===== src/rtl/contador_display_mux_if.sv =====
// ---------------------------------------------------------------------------
// contador_display_mux_if : control inputs and display outputs of the counter
// Rev 1.0
// ---------------------------------------------------------------------------
`default_nettype none

interface contador_display_mux_if #(
  parameter int NUM_DIGITS = 4
);
  logic                    en;
  logic                    up_dn;
  logic                    bcd_mode;
  logic                    load;
  logic [4*NUM_DIGITS-1:0] load_val;
  logic [7:0]              segmentos;
  logic [NUM_DIGITS-1:0]   sel_seg;
  logic [4*NUM_DIGITS-1:0] contador_reg;
  logic                    wrap;

  modport master (
    output en, up_dn, bcd_mode, load, load_val,
    input  segmentos, sel_seg, contador_reg, wrap
  );

  modport slave (
    input  en, up_dn, bcd_mode, load, load_val,
    output segmentos, sel_seg, contador_reg, wrap
  );
endinterface

`default_nettype wire


===== src/rtl/contador_display_mux.sv =====
// ---------------------------------------------------------------------------
// contador_display_mux : N-digit BCD/hex up/down counter, multiplexed 7-seg drive
// Option macro CONTADOR_LZB_EN enables leading-zero blanking.   Rev 1.0
// ---------------------------------------------------------------------------
`default_nettype none

module contador_display_mux #(
  parameter int NUM_DIGITS     = 4,
  parameter int TICK_DIV       = 12000000,
  parameter int SCAN_DIV       = 12000,
  parameter int SEG_ACTIVE_LOW = 0,
  parameter int SEL_ACTIVE_LOW = 0
) (
  input  wire logic               clk,
  input  wire logic               rst_n,
  contador_display_mux_if.slave   bus
);

  localparam int CW = 4 * NUM_DIGITS;
  localparam int TW = (TICK_DIV > 1) ? $clog2(TICK_DIV) : 1;
  localparam int SW = (SCAN_DIV > 1) ? $clog2(SCAN_DIV) : 1;
  localparam int IW = (NUM_DIGITS > 1) ? $clog2(NUM_DIGITS) : 1;

  localparam logic [TW-1:0]         TICK_LAST = TW'(TICK_DIV - 1);
  localparam logic [SW-1:0]         SCAN_LAST = SW'(SCAN_DIV - 1);
  localparam logic [IW-1:0]         IDX_LAST  = IW'(NUM_DIGITS - 1);
  localparam logic [7:0]            SEG_XOR   = (SEG_ACTIVE_LOW != 0) ? 8'hFF : 8'h00;
  localparam logic [NUM_DIGITS-1:0] SEL_XOR   = {NUM_DIGITS{SEL_ACTIVE_LOW != 0}};
  localparam logic [7:0]            SEG_RST   = 8'h3F ^ SEG_XOR;
  localparam logic [NUM_DIGITS-1:0] SEL_RST   = NUM_DIGITS'(1) ^ SEL_XOR;

  function automatic logic [7:0] seg_decode(input logic [3:0] d);
    logic [7:0] s;
    case (d)
      4'h0: s = 8'h3F;
      4'h1: s = 8'h06;
      4'h2: s = 8'h5B;
      4'h3: s = 8'h4F;
      4'h4: s = 8'h66;
      4'h5: s = 8'h6D;
      4'h6: s = 8'h7D;
      4'h7: s = 8'h07;
      4'h8: s = 8'h7F;
      4'h9: s = 8'h6F;
      4'hA: s = 8'h77;
      4'hB: s = 8'h7C;
      4'hC: s = 8'h39;
      4'hD: s = 8'h5E;
      4'hE: s = 8'h79;
      default: s = 8'h71;
    endcase
    return s;
  endfunction

  logic [TW-1:0]         tick_cnt_q, tick_cnt_d;
  logic [SW-1:0]         scan_cnt_q, scan_cnt_d;
  logic [IW-1:0]         idx_q, idx_d;
  logic [CW-1:0]         contador_q, contador_d;
  logic                  wrap_q, wrap_d;
  logic [NUM_DIGITS-1:0] sel_q, sel_d;
  logic [7:0]            seg_q, seg_d;

  logic                  tick;
  logic                  step;
  logic                  scan_term;
  logic [CW-1:0]         step_val;
  logic                  step_carry;
  logic [3:0]            dig;
  logic [3:0]            digit_sel;
  logic                  blank;

  assign tick      = (tick_cnt_q == TICK_LAST);
  assign step      = tick && bus.en && !bus.load;
  assign scan_term = (scan_cnt_q == SCAN_LAST);

  // Ripple carry (up) or borrow (down) through every digit in one cycle.
  always_comb begin
    step_val   = contador_q;
    step_carry = 1'b1;
    dig        = 4'h0;
    for (int k = 0; k < NUM_DIGITS; k++) begin
      dig = contador_q[4*k +: 4];
      if (step_carry) begin
        if (bus.up_dn) begin
          if (bus.bcd_mode) begin
            if (dig >= 4'd9) begin
              dig        = 4'd0;
              step_carry = 1'b1;
            end else begin
              dig        = dig + 4'd1;
              step_carry = 1'b0;
            end
          end else begin
            step_carry = (dig == 4'hF);
            dig        = dig + 4'd1;
          end
        end else begin
          if (bus.bcd_mode) begin
            if (dig == 4'd0) begin
              dig        = 4'd9;
              step_carry = 1'b1;
            end else if (dig > 4'd9) begin
              dig        = 4'd9;
              step_carry = 1'b0;
            end else begin
              dig        = dig - 4'd1;
              step_carry = 1'b0;
            end
          end else begin
            step_carry = (dig == 4'h0);
            dig        = dig - 4'd1;
          end
        end
      end
      step_val[4*k +: 4] = dig;
    end
  end

  always_comb begin
    tick_cnt_d = (bus.load || tick) ? '0 : tick_cnt_q + TW'(1);
    if (bus.load) begin
      contador_d = bus.load_val;
    end else if (step) begin
      contador_d = step_val;
    end else begin
      contador_d = contador_q;
    end
    wrap_d = step && step_carry;
  end

  // Display fields come from the next index and next count so that
  // sel_seg, segmentos and contador_reg always agree after each edge.
  always_comb begin
    scan_cnt_d = scan_term ? '0 : scan_cnt_q + SW'(1);
    idx_d      = idx_q;
    if (scan_term) begin
      idx_d = (idx_q == IDX_LAST) ? '0 : idx_q + IW'(1);
    end
    digit_sel = 4'h0;
    sel_d     = '0;
    for (int k = 0; k < NUM_DIGITS; k++) begin
      if (idx_d == IW'(k)) begin
        digit_sel = contador_d[4*k +: 4];
        sel_d[k]  = 1'b1;
      end
    end
    sel_d = sel_d ^ SEL_XOR;
`ifdef CONTADOR_LZB_EN
    blank = (idx_d != '0) && ((contador_d >> {idx_d, 2'b00}) == '0);
`else
    blank = 1'b0;
`endif
    seg_d = (blank ? 8'h00 : seg_decode(digit_sel)) ^ SEG_XOR;
  end

  always_ff @(posedge clk or negedge rst_n) begin
    if (!rst_n) begin
      tick_cnt_q <= '0;
      scan_cnt_q <= '0;
      idx_q      <= '0;
      contador_q <= '0;
      wrap_q     <= 1'b0;
      sel_q      <= SEL_RST;
      seg_q      <= SEG_RST;
    end else begin
      tick_cnt_q <= tick_cnt_d;
      scan_cnt_q <= scan_cnt_d;
      idx_q      <= idx_d;
      contador_q <= contador_d;
      wrap_q     <= wrap_d;
      sel_q      <= sel_d;
      seg_q      <= seg_d;
    end
  end

  assign bus.contador_reg = contador_q;
  assign bus.wrap         = wrap_q;
  assign bus.sel_seg      = sel_q;
  assign bus.segmentos    = seg_q;

endmodule

`default_nettype wire


===== src/flat_wrapper.sv =====
// flat-port wrapper written by rule: the top's interface ports become plain ports
module contador_display_mux_flat 
#(
  parameter int NUM_DIGITS     = 4,
  parameter int TICK_DIV       = 12000000,
  parameter int SCAN_DIV       = 12000,
  parameter int SEG_ACTIVE_LOW = 0,
  parameter int SEL_ACTIVE_LOW = 0
)
  (clk, rst_n, bus_en, bus_up_dn, bus_bcd_mode, bus_load, bus_load_val, bus_segmentos, bus_sel_seg, bus_contador_reg, bus_wrap);
  contador_display_mux_if #(.NUM_DIGITS(NUM_DIGITS)) bus_i ();
  input  wire logic clk;
  input  wire logic rst_n;
  input wire logic [$bits(bus_i.en)-1:0] bus_en;
  input wire logic [$bits(bus_i.up_dn)-1:0] bus_up_dn;
  input wire logic [$bits(bus_i.bcd_mode)-1:0] bus_bcd_mode;
  input wire logic [$bits(bus_i.load)-1:0] bus_load;
  input wire logic [$bits(bus_i.load_val)-1:0] bus_load_val;
  output wire logic [$bits(bus_i.segmentos)-1:0] bus_segmentos;
  output wire logic [$bits(bus_i.sel_seg)-1:0] bus_sel_seg;
  output wire logic [$bits(bus_i.contador_reg)-1:0] bus_contador_reg;
  output wire logic [$bits(bus_i.wrap)-1:0] bus_wrap;
  assign bus_i.en = bus_en;
  assign bus_i.up_dn = bus_up_dn;
  assign bus_i.bcd_mode = bus_bcd_mode;
  assign bus_i.load = bus_load;
  assign bus_i.load_val = bus_load_val;
  assign bus_segmentos = bus_i.segmentos;
  assign bus_sel_seg = bus_i.sel_seg;
  assign bus_contador_reg = bus_i.contador_reg;
  assign bus_wrap = bus_i.wrap;
  contador_display_mux #(.NUM_DIGITS(NUM_DIGITS), .TICK_DIV(TICK_DIV), .SCAN_DIV(SCAN_DIV), .SEG_ACTIVE_LOW(SEG_ACTIVE_LOW), .SEL_ACTIVE_LOW(SEL_ACTIVE_LOW)) u_core (.clk(clk), .rst_n(rst_n), .bus(bus_i));
endmodule

===== config.mk =====
export PLATFORM = ihp-sg13g2
export DESIGN_NAME = contador_display_mux_flat
export DESIGN_NICKNAME = d
export VERILOG_FILES = /design/src/rtl/contador_display_mux_if.sv /design/src/rtl/contador_display_mux.sv /design/src/flat_wrapper.sv
export SDC_FILE = /design/constraint.sdc
export NUM_CORES = 1
export LEC_CHECK = 0
export ABC_AREA = 1
export CAP_MARGIN = 20
export CORE_ASPECT_RATIO = 1.25
export CORE_UTILIZATION = 55
export DETAILED_ROUTE_END_ITERATION = 10
export DONT_BUFFER_PORTS = 1
export GPL_ROUTABILITY_DRIVEN = 0
export MAX_ROUTING_LAYER = Metal4
export PLACE_DENSITY = 0.73
export SLEW_MARGIN = 20
export SYNTH_ARGS = -nofsm -noshare
export SYNTH_HDL_FRONTEND = slang
export SYNTH_SLANG_ARGS = --single-unit

===== constraint.sdc =====
create_clock -name clk -period 2.6 [get_ports clk]
set_input_delay 0.39 -clock clk [delete_from_list [all_inputs] [get_ports clk]]
set_output_delay 0.39 -clock clk [all_outputs]
set_load 0.005 [all_outputs]

==> summary.txt, run 1 <==
Timing
  • Final cycle utilization of the critical path: 86.2%
  • Minimum setup slack in the final design: between 0.3 and 0.4 ns
  • Final-report max-slew violation count: 0
  • Final setup viols: 0
  • Count of final hold-check violations: 0
  • Fmax achieved: between 400 and 500 MHz
  • Slew HR: a little under nine tenths
  • Aggregate negative setup slack: 0 ns
  • Period minus WS final: around 2.2 ns
  • Worst-margin pin slew: around 0.35 ns
  • Setup skew after layout: 0.00275 ns
  • Max-fanout violation count: 1
  • Setup repair after global routing missed its margin: false

Place
  • Dpl ws: around 0.27 ns
  • Final HPWL DP: around 10000 microns
  • Port buffer count: 0

Setup path
  • Worst flop-to-flop path startpoint: u_core.tick_cnt_q[0]
  • Crit Reg-Reg Endpoint: u_core.bus.segmentos[5]
  • R2R depth: 14
  • Type of destination of the critical path: flop
  • CP startpoint kind: flop
  • Worst Path Max Fanout: 8
  • Start-to-end type of the worst setup path: reg2reg
  • Worst EP arrival: 2.44 ns
  • Setup slack of the worst register-to-register path: around 0.36 ns
  • Required time of the critical path: about 2.8 ns

Floorplanning
  • Floorplan core area: ~13000 sq um
  • I/O pin count: a little over 50
  • Area of the die: between 20000 and 25000 sq um
  • Starting density of the core: around 57%
  • Tap Cells: 0
  • Number of core rows: 33
  • Die outline height: 164 microns
  • Die width: 138 microns

Cells and area
  • Number of flip-flops under the largest register name: 24
  • Filler cells: 695
  • Proportion of layout cells with a drive suffix above 1: approximately a tenth
  • Area delta synth->final: 5.40%
  • N_diodes: 0
  • NumNets Final: around 590

Drt
  • Routed WL per cell: ~22 microns
  • Total Routed Length: 12800 microns
  • DRC violation count after routing: 0
  • Router iterations before antenna repair: 5
  • Vias per Instance: slightly above 6
  • Starting DRC count in detailed routing: between 200 and 250
  • Number of routed nets with antenna violations: 0
  • Via count: between 3k and 4k

Global routing
  • Antenna violations before repair: 0
  • Vias in the first global route: between 3k and 4k
  • Remaining global-route overflow: 0
  • Largest net degree at the start of global routing: ~70
  • GRT Overall Usage: 11.4%
  • Global-route wire length before repair: 21000 microns

Power
  • Static power due to leakage: ~350 nW
  • Areal power density over the cells: around 310 nW/um^2
  • Tot Pwr: around 2.4 mW
  • Largest voltage drop on the vdd net: 3.50 mV

Min path
  • Hold path cells: 1
  • Kind of path behind the tightest hold check: in2reg
  • Hold wc startpoint: bus_load
  • Capture endpoint of the worst hold path: u_core.tick_cnt_q[7]

Clock tree
  • Number of buffers inserted during clock tree synthesis: 17
  • Clock buffer depth: 2
  • Clock tree from TritonCTS: done
  • Clk slew on worst S/H paths: 0.03 ns
  • Buffer cell driving the clock tree root: buf_4
  • # resized after CTS: 0
  • CTS HTree Levels: 4
  • Hold_buf cts: 0
  • Clk sinks: 68
  • Post-CTS Setup Bufs: 0
  • Clock insertion delay at the later pin of the skew report: 0.33 ns

Yosys
  • Cell area after technology mapping: ~7300 sq um
  • Mapped Nets: 571
  • Seq cells post-synth: 68
  • Yosys synthesis warning count: 2
  • Post-Synthesis Mean Instance Area: around 13 sq um
  • Sequential element share of the synthesized area: a little under half
  • Count of different cell masters after synthesis: 31
  • Cells after synthesis: between 500 and 600

Job
  • Max-cap violation count: 0

Status
  • Status: finished, violations left
  • Violated checks: max-fanout violations
-- metal layers --
layer / wire length, microns / up-vias / part of all wire (%) / track usage [%]
Metal5: 0 / - / 0 / -
Metal4: 595 / 0 / 4.7 / 0.0846
Metal3: 5120 / 110 / 40 / 11.1
Metal2: 7070 / 1568 / 55 / 23.0
Metal1: - / 1821 / - / -
-- critical path, stage by stage (launching register included) --
cell and delay [ns]:
dfrbpq_1 0.21, nand3_1 0.15, nor3_2 0.17, nand4_1 0.24, nor2_2 0.18, nand4_1 0.34
inv_4 0.08, nand2_1 0.05, nand3_1 0.05, nand2_2 0.05, and2_2 0.09, nand2b_1 0.24
nand2_2 0.11, nand2_2 0.07, a21oi_1 0.07
-- Yosys cell counts, drive strengths merged --
master    n  area (sq um)
a21o      1          12.7
a21oi    11           105
a22oi     5          54.2
and2      2          20.0
and3      3          38.1
and4      1          14.5
buf      11           112
dfrbpq   68          3330
inv      71           396
nand2   145          1120
nand2b    7          63.5
nand3    32           290
nand3b    1          12.7
nand4     3          32.7
nor2     78           588
nor2b    29           288
nor3     34           323
nor4      2          21.8
o21ai    26           236
tielo     1          7.26
xnor2    16           232
xor2      2          29.0
-- cell families (layout without fill, tap and decap cells) --
family,Yosys count,in the layout,share of synthesized area (%)
and+or+nand+nor,337,337,38.4
buffers and inverters,82,107,6.93
DFF,68,68,45.5
AOI/OAI and AO/OA,43,43,5.57
xor gates and xnor gates,18,18,3.57
other,1,1,0.0991
-- layout make-up --
class | count | area, sq um | area share, %
multi-input combinational | 398 | 3480 | 45.1
tie | 1 | 7.26 | 0.0940
inverter | 71 | 396 | 5.12
sequential | 68 | 3330 | 43.1
clock buffer | 17 | 392 | 5.08
clock inverter | 12 | 65.3 | 0.846
timing repair buffer | 7 | 50.8 | 0.658
-- worst max-delay path by stage --
stage | endpoint | start | slack, ns | cells past startpoint
detailed placement | u_core.bus.segmentos[5] | bus_load | 0.27 | 17
global placement | u_core.bus.segmentos[6] | bus_load | 0.36 | 18
floorplan | u_core.bus.segmentos[1] | bus_load | 0.51 | 19
CTS | u_core.bus.segmentos[5] | u_core.tick_cnt_q[0] | 0.35 | 14
finish | u_core.bus.segmentos[5] | u_core.tick_cnt_q[0] | 0.36 | 14
global route | u_core.bus.segmentos[5] | u_core.tick_cnt_q[0] | 0.11 | 14
-- per-stage QoR --
stage | hold WS (ns) | area, sq um | instances | utilization, %
after detailed placement | 0.259 | 7260 | 545 | 56.7
after CTS | 0.124 | 7720 | 574 | 60.3
final | 0.122 | 7720 | 574 | 60.3
after floorplan | 0.246 | 7330 | 549 | -
after global placement | 0.256 | 7260 | 545 | 56.7
after global routing | 0.116 | 7720 | 574 | 60.3
-- where the power goes --
group	total, mW	switching (mW)	internal, mW
clock network	0.772	0.295	0.477
registers	1.48	0.0264	1.45
logic	0.181	0.113	0.0681
-- placed cells by master, fill, tap and decap left out, types with 2 or more instances in the layout --
| cell | Yosys | routed |
|---|---|---|
| nand2_1 | 127 | 127 |
| nand2b_1 | 7 | 7 |
| nor2b_1 | 22 | 22 |
| nand4_1 | 3 | 3 |
| dfrbpq_1 | 68 | 68 |
| a21oi_1 | 10 | 10 |
| nor3_2 | 2 | 2 |
| buf_1 | 9 | 7 |
| xor2_1 | 2 | 2 |
| xnor2_1 | 16 | 16 |
| nand3_1 | 32 | 32 |
| inv_1 | 68 | 80 |
| nand2_2 | 18 | 18 |
| o21ai_1 | 26 | 26 |
| buf_8 | 2 | 16 |
| nor2_1 | 72 | 72 |
| inv_2 | 2 | 2 |
| and3_1 | 3 | 3 |
| a22oi_1 | 5 | 5 |
| nor2_2 | 6 | 6 |
| nor3_1 | 32 | 32 |
| nor2b_2 | 7 | 7 |
| nor4_1 | 2 | 2 |
No activity file was read; power rests on OpenSTA's default activity.
==> run 2: changes to the inputs <==
--- a/config.mk
+++ b/config.mk
@@ -12,8 +12,8 @@
 export DETAILED_ROUTE_END_ITERATION = 10
 export DONT_BUFFER_PORTS = 1
 export GPL_ROUTABILITY_DRIVEN = 0
-export MAX_ROUTING_LAYER = Metal4
 export PLACE_DENSITY = 0.73
+export REMOVE_ABC_BUFFERS = 1
 export SLEW_MARGIN = 20
 export SYNTH_ARGS = -nofsm -noshare
 export SYNTH_HDL_FRONTEND = slang
==> summary.txt, run 2 (synthesis gave the netlist of run 1 again) <==
Status
  • Status: finished, violations left (unchanged)
  • Violated checks: max-fanout violations (unchanged)

Timing
  • Worst-margin pin slew: 0.344 ns (was 0.353 ns)
  • Final cycle utilization of the critical path: 88.6% (was 86.2%)
  • Period minus WS final: 2.30 ns (was 2.24 ns)
  • Final-report max-slew violation count: 0 (unchanged)
  • Final setup viols: 0 (unchanged)
  • Aggregate negative setup slack: 0 ns (unchanged)
  • Setup repair after global routing missed its margin: false (unchanged)
  • Minimum setup slack in the final design: 0.296 ns (was 0.359 ns)
  • Fmax achieved: 434 MHz (was 446 MHz)
  • Slew HR: 86.3% (was 85.9%)
  • Setup skew after layout: 0.00599 ns (was 0.00275 ns)
  • Count of final hold-check violations: 0 (unchanged)
  • Max-fanout violation count: 1 (unchanged)

Floorplanning
  • Starting density of the core: 57.2% (unchanged)
  • Die outline height: 164 microns (unchanged)
  • Die width: 138 microns (unchanged)
  • Floorplan core area: 12800 sq um (unchanged)
  • Area of the die: 22700 sq um (unchanged)
  • Tap Cells: 0 (unchanged)
  • I/O pin count: 51 (unchanged)
  • Number of core rows: 33 (unchanged)

Cells and area
  • NumNets Final: 586 (unchanged)
  • N_diodes: 0 (unchanged)
  • Area delta synth->final: 5.40% (unchanged)
  • Proportion of layout cells with a drive suffix above 1: 9.58% (unchanged)
  • Leading cell types in the layout, fill and taps excluded: nand2_1, inv_1, nor2_1, dfrbpq_1 (unchanged)
  • Layout Utilization: 60.3% (unchanged)
  • Number of flip-flops under the largest register name: 24 (unchanged)
  • Most common library cell in the layout ignoring fill and taps: nand2_1 (unchanged)

Place
  • Dpl ws: 0.272 ns (was 0.268 ns)
  • Port buffer count: 0 (unchanged)
  • Final HPWL DP: 10100 microns (was 9980 microns)

Global routing
  • Largest net degree at the start of global routing: 69 (unchanged)
  • Remaining global-route overflow: 0 (unchanged)
  • Vias in the first global route: 3312 (was 3463)
  • Antenna violations before repair: 0 (unchanged)
  • Global-route wire length before repair: 21100 microns (was 21000 microns)
  • GRT Overall Usage: 8.29% (was 11.4%)

Power
  • Areal power density over the cells: 315 nW/um^2 (about the same)
  • Largest voltage drop on the vdd net: 4.37 mV (was 3.50 mV)
  • Static power due to leakage: 348 nW (was 353 nW)

Clock tree
  • Hold_buf cts: 0 (unchanged)
  • Clock insertion delay at the later pin of the skew report: 0.33 ns (about the same)
  • Clock buffer depth: 2 (unchanged)
  • Clock tree from TritonCTS: done (unchanged)
  • Clk slew on worst S/H paths: 0.03 ns (about the same)
  • Buffer cell driving the clock tree root: buf_4 (unchanged)
  • Post-CTS Setup Bufs: 0 (unchanged)
  • # resized after CTS: 0 (unchanged)
  • Number of buffers inserted during clock tree synthesis: 17 (unchanged)
  • Clk sinks: 68 (unchanged)
  • CTS HTree Levels: 4 (unchanged)

Drt
  • Starting DRC count in detailed routing: 181 (was 227)
  • Routed WL per cell: 22.5 microns (was 22.3 microns)
  • Vias per Instance: 5.93 (was 6.10)
  • Via count: 3403 (was 3499)
  • Total Routed Length: 12900 microns (was 12800 microns)
  • Router iterations before antenna repair: 5 (unchanged)
  • Number of routed nets with antenna violations: 0 (unchanged)
  • DRC violation count after routing: 0 (unchanged)

Setup path
  • CP startpoint kind: flop (unchanged)
  • Worst flop-to-flop path startpoint: u_core.tick_cnt_q[0] (unchanged)
  • Required time of the critical path: 2.80 ns (about the same)
  • Worst EP arrival: 2.51 ns (was 2.44 ns)
  • Start-to-end type of the worst setup path: reg2reg (unchanged)
  • Type of destination of the critical path: flop (unchanged)
  • Setup slack of the worst register-to-register path: 0.30 ns (was 0.36 ns)
  • Worst Path Max Fanout: 5 (was 8)
  • Worst setup startpoint: u_core.tick_cnt_q[0] (unchanged)

Min path
  • Hold wc startpoint: bus_load (unchanged)
  • Kind of path behind the tightest hold check: in2reg (unchanged)

Job
  • Max-cap violation count: 0 (unchanged)
[run 2: path summary, 6_finish.rpt]
path	cells past startpoint	end
worst max-delay path	18	u_core.tick_cnt_q[23]
worst min-delay path	1	u_core.tick_cnt_q[6]
worst max register to register	18	u_core.tick_cnt_q[23]
worst min register to register	1	u_core.scan_cnt_q[0]
max in group asynchronous	0	u_core.tick_cnt_q[9]
min in group asynchronous	0	u_core.bus.segmentos[6]
[run 2: per-layer routing]
metal | routed length (microns) | global-route usage (%) | vias to the layer above
Metal5 | 0 | 0 | -
Metal4 | 632 | 0.148 | 0
Metal3 | 4970 | 11.2 | 96
Metal2 | 7330 | 23.6 | 1496
Metal1 | - | - | 1811
[run 2: layout make-up]
| cell class | instances | area [sq um] |
|---|---|---|
| sequential | 68 | 3330 |
| tie | 1 | 7.26 |
| clock buffer | 17 | 392 |
| fill | 726 | 5090 |
| timing repair buffer | 7 | 50.8 |
| multi-input combinational | 398 | 3480 |
| inverter | 71 | 396 |
| clock inverter | 12 | 65.3 |
[run 2: critical path, stage by stage (launching register included)]
cell,delay (ns)
dfrbpq_1,0.21
nand3_1,0.15
nor3_2,0.18
nand4_1,0.28
buf_1,0.16
nor2b_2,0.08
nand2_1,0.09
nor2b_2,0.09
inv_2,0.06
nor2b_2,0.11
nand2_2,0.09
nor2_2,0.08
nand2_1,0.06
inv_1,0.07
nand2_2,0.07
nor2_1,0.12
nand2_1,0.11
xnor2_1,0.12
nor2_1,0.06
[run 2: report_power, final]
| part | internal (mW) | switching [mW] |
|---|---|---|
| sequential | 1.45 | 0.0275 |
| clock | 0.477 | 0.299 |
| combinational | 0.0680 | 0.110 |
| total | 2.00 | 0.436 |
[run 2: per-stage QoR]
step                cell area, sq um  power [mW]  hold slack, ns  std cells
CTS                             7720        2.45           0.127        574
floorplan                       7210        1.62           0.246        538
global route                    7720        2.52           0.121        574
global placement                7260        1.67           0.255        545
detailed placement              7260        1.67           0.259        545
finish                          7720        2.43           0.129        574
==> run 3: changes to the inputs <==
--- a/config.mk
+++ b/config.mk
@@ -7,7 +7,6 @@
 export LEC_CHECK = 0
 export ABC_AREA = 1
 export CAP_MARGIN = 20
-export CORE_ASPECT_RATIO = 1.25
 export CORE_UTILIZATION = 55
 export DETAILED_ROUTE_END_ITERATION = 10
 export DONT_BUFFER_PORTS = 1
==> summary.txt, run 3 (synthesis gave the netlist of run 1 again) <==
Global routing
  • Remaining global-route overflow: 0 (unchanged)
  • Global-route wire length before repair: 20500 microns (was 21100 microns)
  • Largest net degree at the start of global routing: 69 (unchanged)
  • Vias in the first global route: 3363 (was 3312)
  • Antenna violations before repair: 0 (unchanged)
  • GRT Overall Usage: 7.92% (was 8.29%)

Timing
  • Worst hold slack after final layout: 0.122 ns (was 0.129 ns)
  • Final cycle utilization of the critical path: 86.2% (was 88.6%)
  • Setup skew after layout: 0.00330 ns (was 0.00599 ns)
  • Aggregate negative setup slack: 0 ns (unchanged)
  • Worst-margin pin slew: 0.331 ns (was 0.344 ns)
  • Slew HR: 86.8% (was 86.3%)
  • Minimum setup slack in the final design: 0.358 ns (was 0.296 ns)
  • Final-report max-slew violation count: 0 (unchanged)
  • Count of final hold-check violations: 0 (unchanged)
  • Max-fanout violation count: 1 (unchanged)
  • Fmax achieved: 446 MHz (was 434 MHz)
  • Setup repair after global routing missed its margin: false (unchanged)
  • Final setup viols: 0 (unchanged)
  • Period minus WS final: 2.24 ns (was 2.30 ns)

Cells and area
  • Proportion of layout cells with a drive suffix above 1: 9.57% (was 9.58%)
  • Number of flip-flops under the largest register name: 24 (unchanged)
  • Fin cells: 575 (was 574)
  • Most common library cell in the layout ignoring fill and taps: nand2_1 (unchanged)
  • Area delta synth->final: 5.50% (was 5.40%)
  • Layout Utilization: 59.4% (was 60.3%)
  • Layout Cell Area excl Fill: 7730 sq um (was 7720 sq um)
  • NumNets Final: 587 (was 586)
  • Leading cell types in the layout, fill and taps excluded: nand2_1, inv_1, nor2_1, dfrbpq_1 (unchanged)
  • N_diodes: 0 (unchanged)

Floorplanning
  • Number of core rows: 30 (was 33)
  • Starting density of the core: 56.3% (was 57.2%)
  • Die outline height: 150 microns (was 164 microns)
  • Floorplan core area: 13000 sq um (was 12800 sq um)
  • Die width: 150 microns (was 138 microns)
  • I/O pin count: 51 (unchanged)
  • Tap Cells: 0 (unchanged)
  • Area of the die: 22600 sq um (was 22700 sq um)

Power
  • Logic pwr share: 7.4% (was 7.3%)
  • Switching power: 0.438 mW (was 0.436 mW)
  • Part of the power in registers: 60.7% (was 60.8%)
  • Areal power density over the cells: 315 nW/um^2 (about the same)
  • Static power due to leakage: 363 nW (was 348 nW)
  • Largest voltage drop on the vdd net: 5.99 mV (was 4.37 mV)
  • Power share of the clock group: 32.0% (was 31.9%)
  • Sw frac: 18.0% (was 17.9%)
  • Tot Pwr: 2.43 mW (about the same)
  • Internal power summed over all cells: 2.00 mW (about the same)

Clock tree
  • Clock buffer depth: 2 (unchanged)
  • Post-CTS Setup Bufs: 0 (unchanged)
  • CTS HTree Levels: 4 (unchanged)
  • Hold_buf cts: 0 (unchanged)
  • # resized after CTS: 0 (unchanged)
  • Clock insertion delay at the later pin of the skew report: 0.33 ns (about the same)
  • Buffer cell driving the clock tree root: buf_4 (unchanged)
  • Number of buffers inserted during clock tree synthesis: 17 (unchanged)
  • Clk slew on worst S/H paths: 0.03 ns (about the same)
  • Clock tree from TritonCTS: done (unchanged)
  • Clk sinks: 68 (unchanged)

Place
  • Instance area after placement: 7270 sq um (was 7260 sq um)
  • Port buffer count: 0 (unchanged)
  • Final HPWL DP: 9580 microns (was 10100 microns)
  • Dpl ws: 0.321 ns (was 0.272 ns)
  • Number of cells after detailed placement: 546 (was 545)

Drt
  • Wire length on Metal3: 5620 microns (was 4970 microns)
  • Vias per Instance: 6.00 (was 5.93)
  • Wire length on Metal2: 6470 microns (was 7330 microns)
  • Routed WL per cell: 21.9 microns (was 22.5 microns)
  • Starting DRC count in detailed routing: 194 (was 181)
  • Number of routed nets with antenna violations: 0 (unchanged)
  • DRC violation count after routing: 0 (unchanged)
  • Total Routed Length: 12600 microns (was 12900 microns)
  • Router iterations before antenna repair: 4 (was 5)
  • Via count: 3450 (was 3403)
  • Routed length on Metal4: 492 microns (was 632 microns)

Status
  • Status: finished, violations left (unchanged)
  • Violated checks: max-fanout violations (unchanged)

Setup path
  • CP startpoint kind: flop (unchanged)
  • Worst Path Max Fanout: 8 (was 5)
  • Start-to-end type of the worst setup path: reg2reg (unchanged)
  • Worst EP arrival: 2.46 ns (was 2.51 ns)
  • Required time of the critical path: 2.82 ns (was 2.80 ns)
  • Type of destination of the critical path: flop (unchanged)

Min path
  • Kind of path behind the tightest hold check: in2reg (unchanged)

Job
  • Max-cap violation count: 0 (unchanged)
## run 3: layout make-up
cell class,instances,area [sq um]
clock buffers,17,392
clock inverters,12,65.3
fillers,720,5280
inverters,71,396
multi-input cells,398,3480
flip-flops and latches,68,3330
tie cells,1,7.26
repair buffers,8,58.1
## run 3: final timing paths
kind | end | slack (ns) | depth (start not counted) | from
max | u_core.bus.segmentos[6] | 0.36 | 15 | u_core.tick_cnt_q[0]
min | u_core.tick_cnt_q[7] | 0.12 | 1 | bus_load
max reg2reg | u_core.bus.segmentos[6] | 0.36 | 15 | u_core.tick_cnt_q[0]
min reg2reg | u_core.scan_cnt_q[0] | 0.27 | 1 | u_core.scan_cnt_q[0]
max in group asynchronous | u_core.scan_cnt_q[7] | 2.35 | 0 | rst_n
min in group asynchronous | u_core.bus.segmentos[1] | 0.16 | 0 | rst_n
## run 3: power groups by stage
stage          combinational (mW)  clock [mW]  sequential [mW]
2_1_floorplan               0.142           0             1.48
3_3_place_gp                0.173           0             1.49
3_5_place_dp                0.177           0             1.49
4_1_cts                     0.178       0.795             1.48
5_1_grt                     0.203       0.840             1.48
6_report                    0.179       0.778             1.48
## run 3: metal layers
| layer | part of all wire, % | up-vias | GRT usage, % |
|---|---|---|---|
| Metal3 | 45 | 85 | 12.6 |
| Metal4 | 3.9 | 0 | 0.224 |
| Metal1 | - | 1812 | - |
| Metal5 | 0 | - | 0 |
| Metal2 | 51 | 1553 | 19.7 |
## run 3: critical path, stage by stage (launching register included)
cell and delay (ns):
dfrbpq_1 0.20, nand3_1 0.15, nor3_2 0.17, nand4_1 0.25
nor2_2 0.17, nand4_1 0.33, inv_4 0.07, nand2_1 0.06
nand3_1 0.05, nand2_2 0.06, and2_2 0.10, nand2b_1 0.24
nand2_2 0.12, nand2_2 0.08, nor2b_2 0.05, nor2_1 0.03
